===== config.mk =====
export PLATFORM = ihp-sg13g2
export DESIGN_NAME = handshake_rr_merge
export DESIGN_NICKNAME = d
export VERILOG_FILES = /design/src/rtl/handshake_pkg.sv /design/src/rtl/rr_arbiter.sv /design/src/rtl/handshake_rr_merge.sv
export SDC_FILE = /design/constraint.sdc
export NUM_CORES = 1
export LEC_CHECK = 0
export ABC_AREA = 1
export BUFFER_PORTS_ARGS = -buffer_cell sg13g2_buf_4
export CAP_MARGIN = 15
export CORE_AREA = 30 30 144 147
export DETAILED_ROUTE_END_ITERATION = 10
export DIE_AREA = 0 0 174 177
export PLACE_DENSITY = 0.61
export SETUP_SLACK_MARGIN = 0.5
export SLEW_MARGIN = 20
export SYNTH_ARGS = -nofsm -noshare
export SYNTH_HDL_FRONTEND = slang
export SYNTH_SLANG_ARGS = --single-unit

===== constraint.sdc =====
create_clock -name CLK -period 2.5 [get_ports CLK]
set_input_delay 0.75 -clock CLK [delete_from_list [all_inputs] [get_ports CLK]]
set_output_delay 0.75 -clock CLK [all_outputs]
set_load 0.1 [all_outputs]

===== src/rtl/handshake_pkg.sv =====
// Shared types and default constants for the three-channel round-robin merge
// in front of the foo_RTL handshake consumer.
package handshake_pkg;

  localparam int DEF_WIDTH = 5;
  localparam int DEF_N     = 3;
  localparam int DEF_SRC_W = $clog2(DEF_N);

  // One output FIFO slot: originating channel plus its payload.
  typedef struct packed {
    logic [DEF_SRC_W-1:0] src;
    logic [DEF_WIDTH-1:0] data;
  } rr_entry_t;

endpackage


===== src/rtl/rr_arbiter.sv =====
// N-way round-robin arbiter: the search starts at ptr and wraps modulo N;
// the first requester found wins. Purely combinational.
module rr_arbiter #(
  parameter int N  = 3,
  parameter int SW = $clog2(N)
) (
  input  logic [N-1:0]  req,
  input  logic [SW-1:0] ptr,
  output logic [N-1:0]  grant,
  output logic [SW-1:0] idx,
  output logic          any_req
);

  always_comb begin
    grant   = '0;
    idx     = '0;
    any_req = 1'b0;
    for (int k = 0; k < N; k++) begin
      int c;
      c = int'(ptr) + k;
      if (c >= N) c = c - N;
      if (!any_req && req[c]) begin
        any_req  = 1'b1;
        grant[c] = 1'b1;
        idx      = c[SW-1:0];
      end
    end
  end

endmodule


===== src/rtl/handshake_rr_merge.sv =====
// Merges N ready/valid producer channels into one stream through a small
// output FIFO; each entry carries the channel index it came from.
module handshake_rr_merge
  import handshake_pkg::*;
#(
  parameter int WIDTH = DEF_WIDTH,
  parameter int DEPTH = 2,
  parameter int N     = DEF_N,
  parameter int CNT_W = 16
) (
  input  logic                 CLK,
  input  logic                 ASYNCRESETN,
  input  logic [N-1:0]         arr_valid,
  output logic [N-1:0]         arr_ready,
  input  logic [N*WIDTH-1:0]   arr_data,
  output logic                 out_valid,
  input  logic                 out_ready,
  output logic [WIDTH-1:0]     out_data,
  output logic [$clog2(N)-1:0] out_src,
  output logic [CNT_W-1:0]     xfer_count
);

  localparam int SW = $clog2(N);
  localparam int PW = (DEPTH > 1) ? $clog2(DEPTH) : 1;
  localparam int CW = $clog2(DEPTH + 1);

  typedef struct packed {
    logic [SW-1:0]    src;
    logic [WIDTH-1:0] data;
  } entry_t;

  function automatic logic [PW-1:0] ptr_inc(input logic [PW-1:0] p);
    if (p == PW'(DEPTH - 1)) return '0;
    return p + 1'b1;
  endfunction

  entry_t         mem_q [DEPTH];
  entry_t         mem_d [DEPTH];
  entry_t         head_q, head_d;
  logic [PW-1:0]  wr_ptr_q, wr_ptr_d;
  logic [PW-1:0]  rd_ptr_q, rd_ptr_d;
  logic [CW-1:0]  cnt_q, cnt_d;
  logic [SW-1:0]  prio_q, prio_d;
  logic [CNT_W-1:0] xfer_q, xfer_d;
  logic           out_valid_q, out_valid_d;

  logic [N-1:0]     grant;
  logic [SW-1:0]    win_idx;
  logic             any_req;
  logic             full;
  logic             push;
  logic             pop;
  logic [WIDTH-1:0] win_data;

  rr_arbiter #(.N(N), .SW(SW)) u_arb (
    .req     (arr_valid),
    .ptr     (prio_q),
    .grant   (grant),
    .idx     (win_idx),
    .any_req (any_req)
  );

  // Full is judged on registered count only: a pop in the same cycle does
  // not free a slot for a push.
  assign full      = (cnt_q == CW'(DEPTH));
  assign push      = any_req & ~full & ASYNCRESETN;
  assign pop       = out_valid_q & out_ready;
  assign arr_ready = push ? grant : '0;
  assign win_data  = arr_data[int'(win_idx)*WIDTH +: WIDTH];

  always_comb begin
    mem_d       = mem_q;
    wr_ptr_d    = wr_ptr_q;
    rd_ptr_d    = rd_ptr_q;
    cnt_d       = cnt_q;
    prio_d      = prio_q;
    xfer_d      = xfer_q;
    head_d      = head_q;
    out_valid_d = out_valid_q;

    if (push) begin
      mem_d[wr_ptr_q] = '{src: win_idx, data: win_data};
      wr_ptr_d        = ptr_inc(wr_ptr_q);
      prio_d          = (win_idx == SW'(N - 1)) ? '0 : win_idx + 1'b1;
    end
    if (pop) begin
      rd_ptr_d = ptr_inc(rd_ptr_q);
      xfer_d   = xfer_q + 1'b1;
    end
    case ({push, pop})
      2'b10:   cnt_d = cnt_q + 1'b1;
      2'b01:   cnt_d = cnt_q - 1'b1;
      default: cnt_d = cnt_q;
    endcase

    // The head register keeps its last value when the FIFO drains, so the
    // data lines never go X and stay quiet while empty.
    out_valid_d = (cnt_d != '0);
    if (cnt_d != '0) head_d = mem_d[rd_ptr_d];
  end

  always_ff @(posedge CLK or negedge ASYNCRESETN) begin
    if (!ASYNCRESETN) begin
      for (int i = 0; i < DEPTH; i++) mem_q[i] <= '0;
      head_q      <= '0;
      wr_ptr_q    <= '0;
      rd_ptr_q    <= '0;
      cnt_q       <= '0;
      prio_q      <= '0;
      xfer_q      <= '0;
      out_valid_q <= 1'b0;
    end else begin
      mem_q       <= mem_d;
      head_q      <= head_d;
      wr_ptr_q    <= wr_ptr_d;
      rd_ptr_q    <= rd_ptr_d;
      cnt_q       <= cnt_d;
      prio_q      <= prio_d;
      xfer_q      <= xfer_d;
      out_valid_q <= out_valid_d;
    end
  end

  assign out_valid  = out_valid_q;
  assign out_data   = head_q.data;
  assign out_src    = head_q.src;
  assign xfer_count = xfer_q;

endmodule


==> results of run 1 <==
## flip-flops by register name, summed over array words and instances (netlist names)
name and flops:
out_valid 1, prio_q 2, wr_ptr_q 1, cnt_q 2, out_src 2, out_data 5, rd_ptr_q 1, xfer_count 16
mem_q 14
## cells in the mapped netlist, drive strengths merged
cell type | n | share of area [%]
a21o | 2 | 0.66
a21oi | 5 | 1.2
a22oi | 2 | 0.57
dfrbpq | 44 | 56
inv | 18 | 2.7
nand2 | 61 | 12
nand2b | 8 | 1.9
nand3 | 29 | 6.9
nand4 | 1 | 0.28
nor2 | 25 | 4.8
nor2b | 9 | 2.6
nor3 | 5 | 1.2
o21ai | 6 | 1.4
xnor2 | 11 | 4.2
xor2 | 8 | 3.0
## power groups by stage
stage               registers (uW)  logic [uW]  clock network, uW
finish                        1420        1520                294
global route                  1440        1650                331
CTS                           1430        1490                302
detailed placement            1440        1420                  0
global placement              1440        1400                  0
floorplan                     1790         648                  0
## cell families after synthesis
logic type	after synthesis	synth area share, %
AOI/OAI and AO/OA	15	3.84
xor gates and xnor gates	19	7.21
buffers and inverters	18	2.70
DFF	44	56.3
and+or+nand+nor	138	29.9
## through the flow
stage | cells | setup slack [ns] | instance area [sq um] | power (uW)
floorplan | 234 | 0.116 | 3890 | 2440
global placement | 295 | 0.159 | 4670 | 2840
detailed placement | 295 | 0.120 | 4670 | 2860
CTS | 323 | 0.235 | 5000 | 3220
global route | 337 | 0.0895 | 5120 | 3420
finish | 337 | 0.142 | 5120 | 3230
## final timing paths
check                                from              to  slack, ns  depth (start not counted)
max reg2reg                     prio_q[0]     out_data[0]       0.72                         14
max                          arr_valid[1]    arr_ready[0]       0.14                         10
min                        xfer_count[15]  xfer_count[15]       0.29                          1
min in group asynchronous     ASYNCRESETN  xfer_count[15]       0.71                          1
max in group asynchronous     ASYNCRESETN        mem_q[6]       0.85                          5
min reg2reg                xfer_count[15]  xfer_count[15]       0.29                          1
## critical path, delay by kind of cell
family                 cells  cell delay, ns
buffers and inverters      4            0.34
AND/OR/NAND/NOR            6            0.51
## layer usage
layer | routed length, um | share of wire, %
Metal2 | 4880 | 59
Metal3 | 3260 | 39
Metal5 | 0 | 0
Metal4 | 115 | 1.4
## cell usage in the layout, fill, tap and decap left out, types with 2 or more instances in the layout
cell type,synthesis,layout
buf_4,0,52
nand2_1,54,51
dfrbpq_1,44,44
buf_1,0,41
nand3_1,29,29
nor2_1,24,19
inv_1,15,16
xnor2_1,11,11
nand2_2,7,10
nand2b_1,8,8
xor2_1,8,8
nor2b_2,5,7
nor2_2,1,6
o21ai_1,6,6
inv_2,3,5
nor3_2,0,5
a21oi_1,5,5
buf_8,0,3
a22oi_1,2,2
nor2b_1,4,2
a21o_1,2,2
buf_2,0,2
## repair_timing
action	CTS	global route
setup endpoints to repair	3	11
resized for setup	9	4
setup buffers	15	14
pin swaps	4	6
## area by class of cell
class | instances | area (sq um)
repair buffers | 90 | 1060
inverters | 18 | 112
clock inverters | 4 | 21.8
multi-input cells | 172 | 1640
clock buffers | 9 | 131
flip-flops and latches | 44 | 2160
fillers | 806 | 7780
==> metrics.csv, run 1 <==
metric,value,unit
status,"complete, no violations",
finClkSkew,0.00576,ns
startpoint_type,input port,
hold_viol,0,
switchingPower,1260,uW
crit_required,1.75,ns
dieWidth,174,um
max_slew.worst_pin.slew,0.292,ns
top_usage_layer,Metal2,
period_needed,2.36,ns
grt_pass1_vias,1843,
fin_nets,356,
critical_path_arrival,1.61,ns
synthesis.nets,255,
ant_nets,0,
drv_slew,0,
ys_ff_latch,44,
hold_buffers,0,
root_buffer,buf_4,
fanout_violations,0,
diodes,0,
yosysSeqAreaShare,56.3,%
final_util,39.7,%
crit_top_cell,nand3_1,
htreeDepth,3,
cts_tree,done,
antenna_found_initial,0,
cts_buffers,9,
intPower,1970,uW
io_pins,48,
start_util,29.7,%
fmax,424,MHz
syn_area_per_cell,16.4,sq um
taps,0,
peakVddDrop,0.00533,V
io_buffers,47,
metal3_usage,5.02,%
drive_above_1_share,27.3,%
setup_viol,0,
hp-class,reg -> reg,
p_sw_share,38.9,%
drt-initial-drc-count,75,
postSynthCellCount,234,
clock_sinks,44,
track_usage,3.64,%
cp_max_fo,4,
detailed_place_hpwl,6390,um
yosysWarningCount,1,
whs,0.292,ns
drc,0,
post-route-period-util,94.3,%
fp-row-count,30,
clock_latency,0.23,ns
seqPwrFrac,44.0,%
p_leak,0.519,uW
place.gp.congestion,0.476,
route.vias.total,1812,
power.density,632,nW/um^2
maxSlewHeadroom,88.3,%
grt_start_max_net_pins,9,
syn-cell-area,3830,sq um
overflow,0,
drt-pass1-iter-count,4,
grt_pass1_wl,12400,um
vias_per_cell,5.38,
clockBufferDepth,2,
endpoint_kind,output port,
p_comb_share,46.9,%
cp_slowest_cell,nor3_2,
rsz0062_at_grt,yes,
clkTransAtPathRegs,0.04,ns
max_stage_delay,0.16,ns
grtUsagemetal2,10.2,%
tns,0,ns
die_h,177,um
areaGrowthSynthToFinish,33.7,%
coreArea,12900,sq um
routed_wl,8260,um
metal4_usage,0,%
crit_chain,"buf_16, nor2b_2, inv_1, nand3_1, buf_1, nor2_2, nand3_1, nand2_2, nor3_2, buf_8",
wire_per_inst,24.5,um
max-cap-violations,0,
clkPwrFrac,9.1,%
path_class,in -> out,
die_area,30800,sq um
netlist-cell-type-count,19,
Note: power is estimated with default switching activity, not from simulation.
==> run 2: changes to the inputs <==
--- a/config.mk
+++ b/config.mk
@@ -11,7 +11,7 @@
 export CORE_AREA = 30 30 144 147
 export DETAILED_ROUTE_END_ITERATION = 10
 export DIE_AREA = 0 0 174 177
-export PLACE_DENSITY = 0.61
+export PLACE_DENSITY = 0.63
 export SETUP_SLACK_MARGIN = 0.5
 export SLEW_MARGIN = 20
 export SYNTH_ARGS = -nofsm -noshare
==> constraint.sdc (replaced) <==
create_clock -name CLK -period 2.03 [get_ports CLK]
set_input_delay 0.609 -clock CLK [delete_from_list [all_inputs] [get_ports CLK]]
set_output_delay 0.609 -clock CLK [all_outputs]
set_load 0.1 [all_outputs]
==> run 2 against run 1 <==
Effect of this change: wire length rose by 11%; final area rose by 10%; highest routed layer is now Metal5; combinational power rose by 39%.
==> metrics.csv, run 2 (synthesized netlist as in run 1, its figures left out) <==
metric,value,unit
status,"complete, no violations",
wire_per_inst,24.0,um
crit_top_cell,nand2_2,
die_area,30800,sq um
crit_required,1.42,ns
diodes,0,
detailed_place_hpwl,6450,um
endpoint_kind,output port,
whs_path_depth,1,
crit_chain,"buf_16, buf_2, nand2_2, nand2_2, nor3_2, nor2_2, nand2_2, buf_1, nor3_2, buf_8",
place.gp.congestion,0.494,
overflow,0,
grt_start_max_net_pins,9,
routed_wl,9200,um
taps,0,
ant_nets,0,
io_pins,48,
io_buffers,47,
rr_worst_depth,19,
path_class,in -> out,
areaGrowthSynthToFinish,47.7,%
max_stage_delay,0.14,ns
antenna_found_initial,0,
root_buffer,buf_4,
fp-row-count,30,
period_needed,2.02,ns
tns,0,ns
track_usage,4.06,%
setup_viol,0,
start_util,29.7,%
wl_metal2,5460,um
fin_nets,402,
cts_tree,done,
hp-class,reg -> reg,
metal3_length,3500,um
clock_latency,0.23,ns
maxSlewHeadroom,89.8,%
whs,0.283,ns
drt-initial-drc-count,71,
crit_family,simple AND/OR/NAND/NOR gates,
drive_above_1_share,34.7,%
cp.buffers_inverters,4,
drc,0,
path_depth,10,
clock_sinks,44,
cp_max_fo,3,
fmax,495,MHz
grt_pass1_vias,2037,
cts_buffers,9,
place_area,4750,sq um
route.vias.total,2020,
rsz0062_at_grt,yes,
drt-pass1-iter-count,4,
final_common_cell,buf_1,
cp_slowest_cell,buf_8,
max-cap-violations,0,
final_cells,383,
vias_per_cell,5.27,
coreArea,12900,sq um
dp.cells,303,
final_cell_mix,"buf_1, buf_4, nand2_1, dfrbpq_1, nand3_1",
finClkSkew,0.00376,ns
critical_path_arrival,1.41,ns
peakVddDrop,0.0182,V
drv_slew,0,
largest_reg_flops,16,
post-route-period-util,99.5,%
p_leak,0.490,uW
wl_metal4,229,um
startpoint_type,input port,
max_slew.worst_pin.slew,0.256,ns
power.density,750,nW/um^2
htreeDepth,3,
hold_viol,0,
die_h,177,um
r2r_slack,0.05,ns
clkTransAtPathRegs,0.04,ns
grt_pass1_wl,13800,um
dieWidth,174,um
fanout_violations,0,
clockBufferDepth,2,
design_area,5650,sq um
total_power,4240,uW
[run 2: changes by cell type in the layout (fill, tap and decap cells not counted), moves of 8 or more]
cell / change
buf_2: +17
buf_1: +26
nor2_2: +10
nand2_2: +8
nor2_1: -10
nand2_1: -8
[run 2: path summary, 6_finish.rpt]
kind	start	endpoint
setup / recovery	arr_valid[1]	arr_ready[0]
hold / removal	xfer_count[15]	xfer_count[15]
setup reg to reg	prio_q[0]	out_src[0]
hold reg to reg	xfer_count[15]	xfer_count[15]
max in group asynchronous	ASYNCRESETN	wr_ptr_q
min in group asynchronous	ASYNCRESETN	out_data[1]
[run 2: cell type report]
type                    count  area, sq um
clock buffers               9          131
clock inverters             4         21.8
fillers                   795         7250
inverters                  18          118
multi-input cells         172         1710
flip-flops and latches     44         2160
repair buffers            136         1520
[run 2: report_power, final]
group	internal (uW)	switching, uW
Combinational	778	1340
Clock	169	197
Sequential	1650	112
Total	2590	1650
[run 2: layer usage]
| metal | global-route usage [%] | vias to the layer above | part of all wire, % |
|---|---|---|---|
| Metal1 | - | 1080 | - |
| Metal2 | 11.2 | 887 | 59 |
| Metal3 | 5.63 | 51 | 38 |
| Metal4 | 0.0871 | 2 | 2.5 |
| Metal5 | 0 | - | 0.076 |
[run 2: metrics by stage]
stage               utilization [%]  worst slack [ns]
floorplan                         -           -0.0724
global placement               36.8            0.0162
detailed placement             36.8           -0.0199
CTS                            42.6            0.0409
global route                   43.8           -0.0934
finish                         43.8            0.0107
[run 2: timing repair]
action / CTS / global route
setup endpoints to repair: 24 / 34
setup buffers: 57 / 10
hold buffers: 0 / 0
gates resized for setup: 29 / 29
pin swaps: 15 / 11
endpoints found under the hold margin: 0 / 0
==> run 3: changes to the inputs <==
--- a/config.mk
+++ b/config.mk
@@ -5,13 +5,13 @@
 export SDC_FILE = /design/constraint.sdc
 export NUM_CORES = 1
 export LEC_CHECK = 0
-export ABC_AREA = 1
+export ABC_AREA = 0
 export BUFFER_PORTS_ARGS = -buffer_cell sg13g2_buf_4
 export CAP_MARGIN = 15
-export CORE_AREA = 30 30 144 147
+export CORE_AREA = 30 30 150 153
 export DETAILED_ROUTE_END_ITERATION = 10
-export DIE_AREA = 0 0 174 177
-export PLACE_DENSITY = 0.63
+export DIE_AREA = 0 0 180 183
+export PLACE_DENSITY = 0.62
 export SETUP_SLACK_MARGIN = 0.5
 export SLEW_MARGIN = 20
 export SYNTH_ARGS = -nofsm -noshare
==> run 3 against run 2 <==
Effect of this change: maximum frequency grew 11%; critical endpoint is now arr_ready[1]; first-iteration DRC count rose by 13%; highest routed layer is now Metal4; clock skew rose by 0.0020 ns; sequential share of layout area down 0.40 points; setup slack gained 0.21 ns; clock power decreased by 2%; non-clock buffer count is 38 lower.
==> metrics.csv, run 3 <==
metric,value,unit
endpoint_kind,output port,
hold_viol,0,
clock_latency,0.23,ns
drive_above_1_share,23.7,%
drt-pass1-iter-count,4,
clock_sinks,44,
wire_per_inst,26.5,um
p_sw_share,36.1,%
post-route-period-util,89.3,%
r2r_start,prio_q[1],
clkTransAtPathRegs,0.04,ns
finClkSkew,0.00577,ns
netlist-cell-type-count,27,
ys_ff_latch,44,
grt_pass1_vias,2198,
rr_worst_depth,13,
die_area,32900,sq um
period_needed,1.81,ns
final_cells,359,
cp-endpoint,arr_ready[1],
synthTopCellsByArea,"dfrbpq_1, nand2_1, a21oi_1",
hp-class,reg -> reg,
grt_start_max_net_pins,9,
place.gp.congestion,0.545,
place_ws,0.121,ns
r2r_end,out_data[1],
switchingPower,1400,uW
overflow,0,
crit_required,1.42,ns
seqPwrFrac,46.6,%
dieWidth,180,um
cts_tree,done,
hold_buffers,0,
ant_nets,0,
yosysWarningCount,1,
routed_wl,9510,um
max-cap-violations,0,
path_class,in -> out,
start_util,29.3,%
cts_buffers,9,
r2r_slack,0.57,ns
synthesis.nets,278,
drc,0,
synthFlopType,dfrbpq_1,
clkPwrFrac,9.2,%
setup_viol,0,
intPower,2480,uW
root_buffer,buf_4,
fanout_violations,0,
clockBufferDepth,2,
yosysSeqAreaShare,50.8,%
route.vias.total,2106,
setup_slack,0.217,ns
track_usage,3.83,%
io_pins,48,
p_comb_share,44.2,%
die_h,183,um
crit_start,arr_valid[2],
grt_pass1_wl,14400,um
max_slew.worst_pin.slew,0.251,ns
final_common_cell,buf_4,
p_leak,0.585,uW
io_buffers,47,
largest_reg_flops,16,
whs_path_depth,2,
diodes,0,
drv_slew,0,
synth_commonest_cells,"dfrbpq_1, nand2_1, a21oi_1",
rsz0062_at_grt,yes,
dp.cells,320,
syn-cell-area,4240,sq um
detailed_place_hpwl,7310,um
taps,0,
yosysMostFrequentCell,dfrbpq_1,
drt-initial-drc-count,80,
synth_top_area_share,50.8,%
fin_nets,378,
fmax,552,MHz
vias_per_cell,5.87,
maxSlewHeadroom,90.0,%
synth_top_cell_by_area,dfrbpq_1,
status,"complete, no violations",
coreArea,14500,sq um
critical_path_arrival,1.20,ns
fp-row-count,32,
power.density,681,nW/um^2
areaGrowthSynthToFinish,34.6,%
htreeDepth,3,
whs,0.289,ns
tns,0,ns
antenna_found_initial,0,
final_cell_mix,"buf_4, dfrbpq_1, buf_1, nand2_1, inv_1",
startpoint_type,input port,
syn_area_per_cell,16.5,sq um
total_power,3890,uW
cp_max_fo,5,
peakVddDrop,0.00676,V
postSynthCellCount,257,
==> run 3: cell types whose count changed after synthesis, sizes merged, moves of 11 or more <==
cell / delta
nand2: -23
a22oi: +14
nor2: -17
and2: +11
nand3: -21
a21oi: +22
==> run 3: cells by family (layout without fill, tap and decap cells) <==
logic type | count (synthesis) | in the layout | synth area share, %
AOI/OAI and AO/OA | 59 | 59 | 13.9
xor gates and xnor gates | 21 | 21 | 7.19
buffers and inverters | 23 | 125 | 3.46
DFF | 44 | 44 | 50.8
muxes | 9 | 9 | 3.85
and+or+nand+nor | 101 | 101 | 20.7
==> run 3: per-stage QoR <==
step | util, % | area (sq um)
after global placement | 35.0 | 5060
final | 39.5 | 5710
after CTS | 38.1 | 5510
after global routing | 39.5 | 5710
after floorplan | - | 4330
after detailed placement | 35.0 | 5060
==> run 3: power by group through the flow <==
stage / Clock (uW) / Combinational, uW / Sequential (uW)
final: 357 / 1720 / 1810
after global routing: 398 / 1850 / 1840
after CTS: 368 / 1660 / 1810
after detailed placement: 0 / 1600 / 1820
after global placement: 0 / 1580 / 1820
after floorplan: 0 / 756 / 2230
==> run 3: worst min path at each step <==
stage / from / slack, ns / to
floorplan: mem_q[0] / 0.26 / mem_q[0]
global placement: mem_q[4] / 0.27 / mem_q[4]
detailed placement: mem_q[1] / 0.28 / mem_q[1]
CTS: mem_q[3] / 0.29 / mem_q[3]
global route: mem_q[1] / 0.30 / mem_q[1]
finish: mem_q[8] / 0.29 / mem_q[8]
==> run 3: final cells by class <==
class	count	area [sq um]
fill	907	8750
sequential	44	2160
multi-input combinational	190	2020
timing repair buffer	98	1300
clock buffer	9	131
inverter	14	78.0
clock inverter	4	21.8
==> run 3: worst max-delay path, cell delays in order <==
cell and delay, ns:
buf_16 0.06, a21o_1 0.11, a221oi_1 0.15, and2_2 0.17
buf_16 0.10
==> run 3: repair_timing <==
| action | CTS | global route |
|---|---|---|
| setup buffers | 13 | 13 |
| pin swaps | 6 | 20 |
| gates resized for setup | 19 | 18 |
| cloned | 0 | 0 |
| endpoints found under the setup margin | 18 | 23 |
==> run 3: layer usage <==
layer   GRT usage, %  wire length (um)  vias up  part of all wire [%]
Metal2          8.34              4580      968                    48
Metal3          7.08              4870       20                    51
Metal1             -                 -     1118                     -
Metal4             0                57        0                  0.60
Metal5             0                 0        -                     0
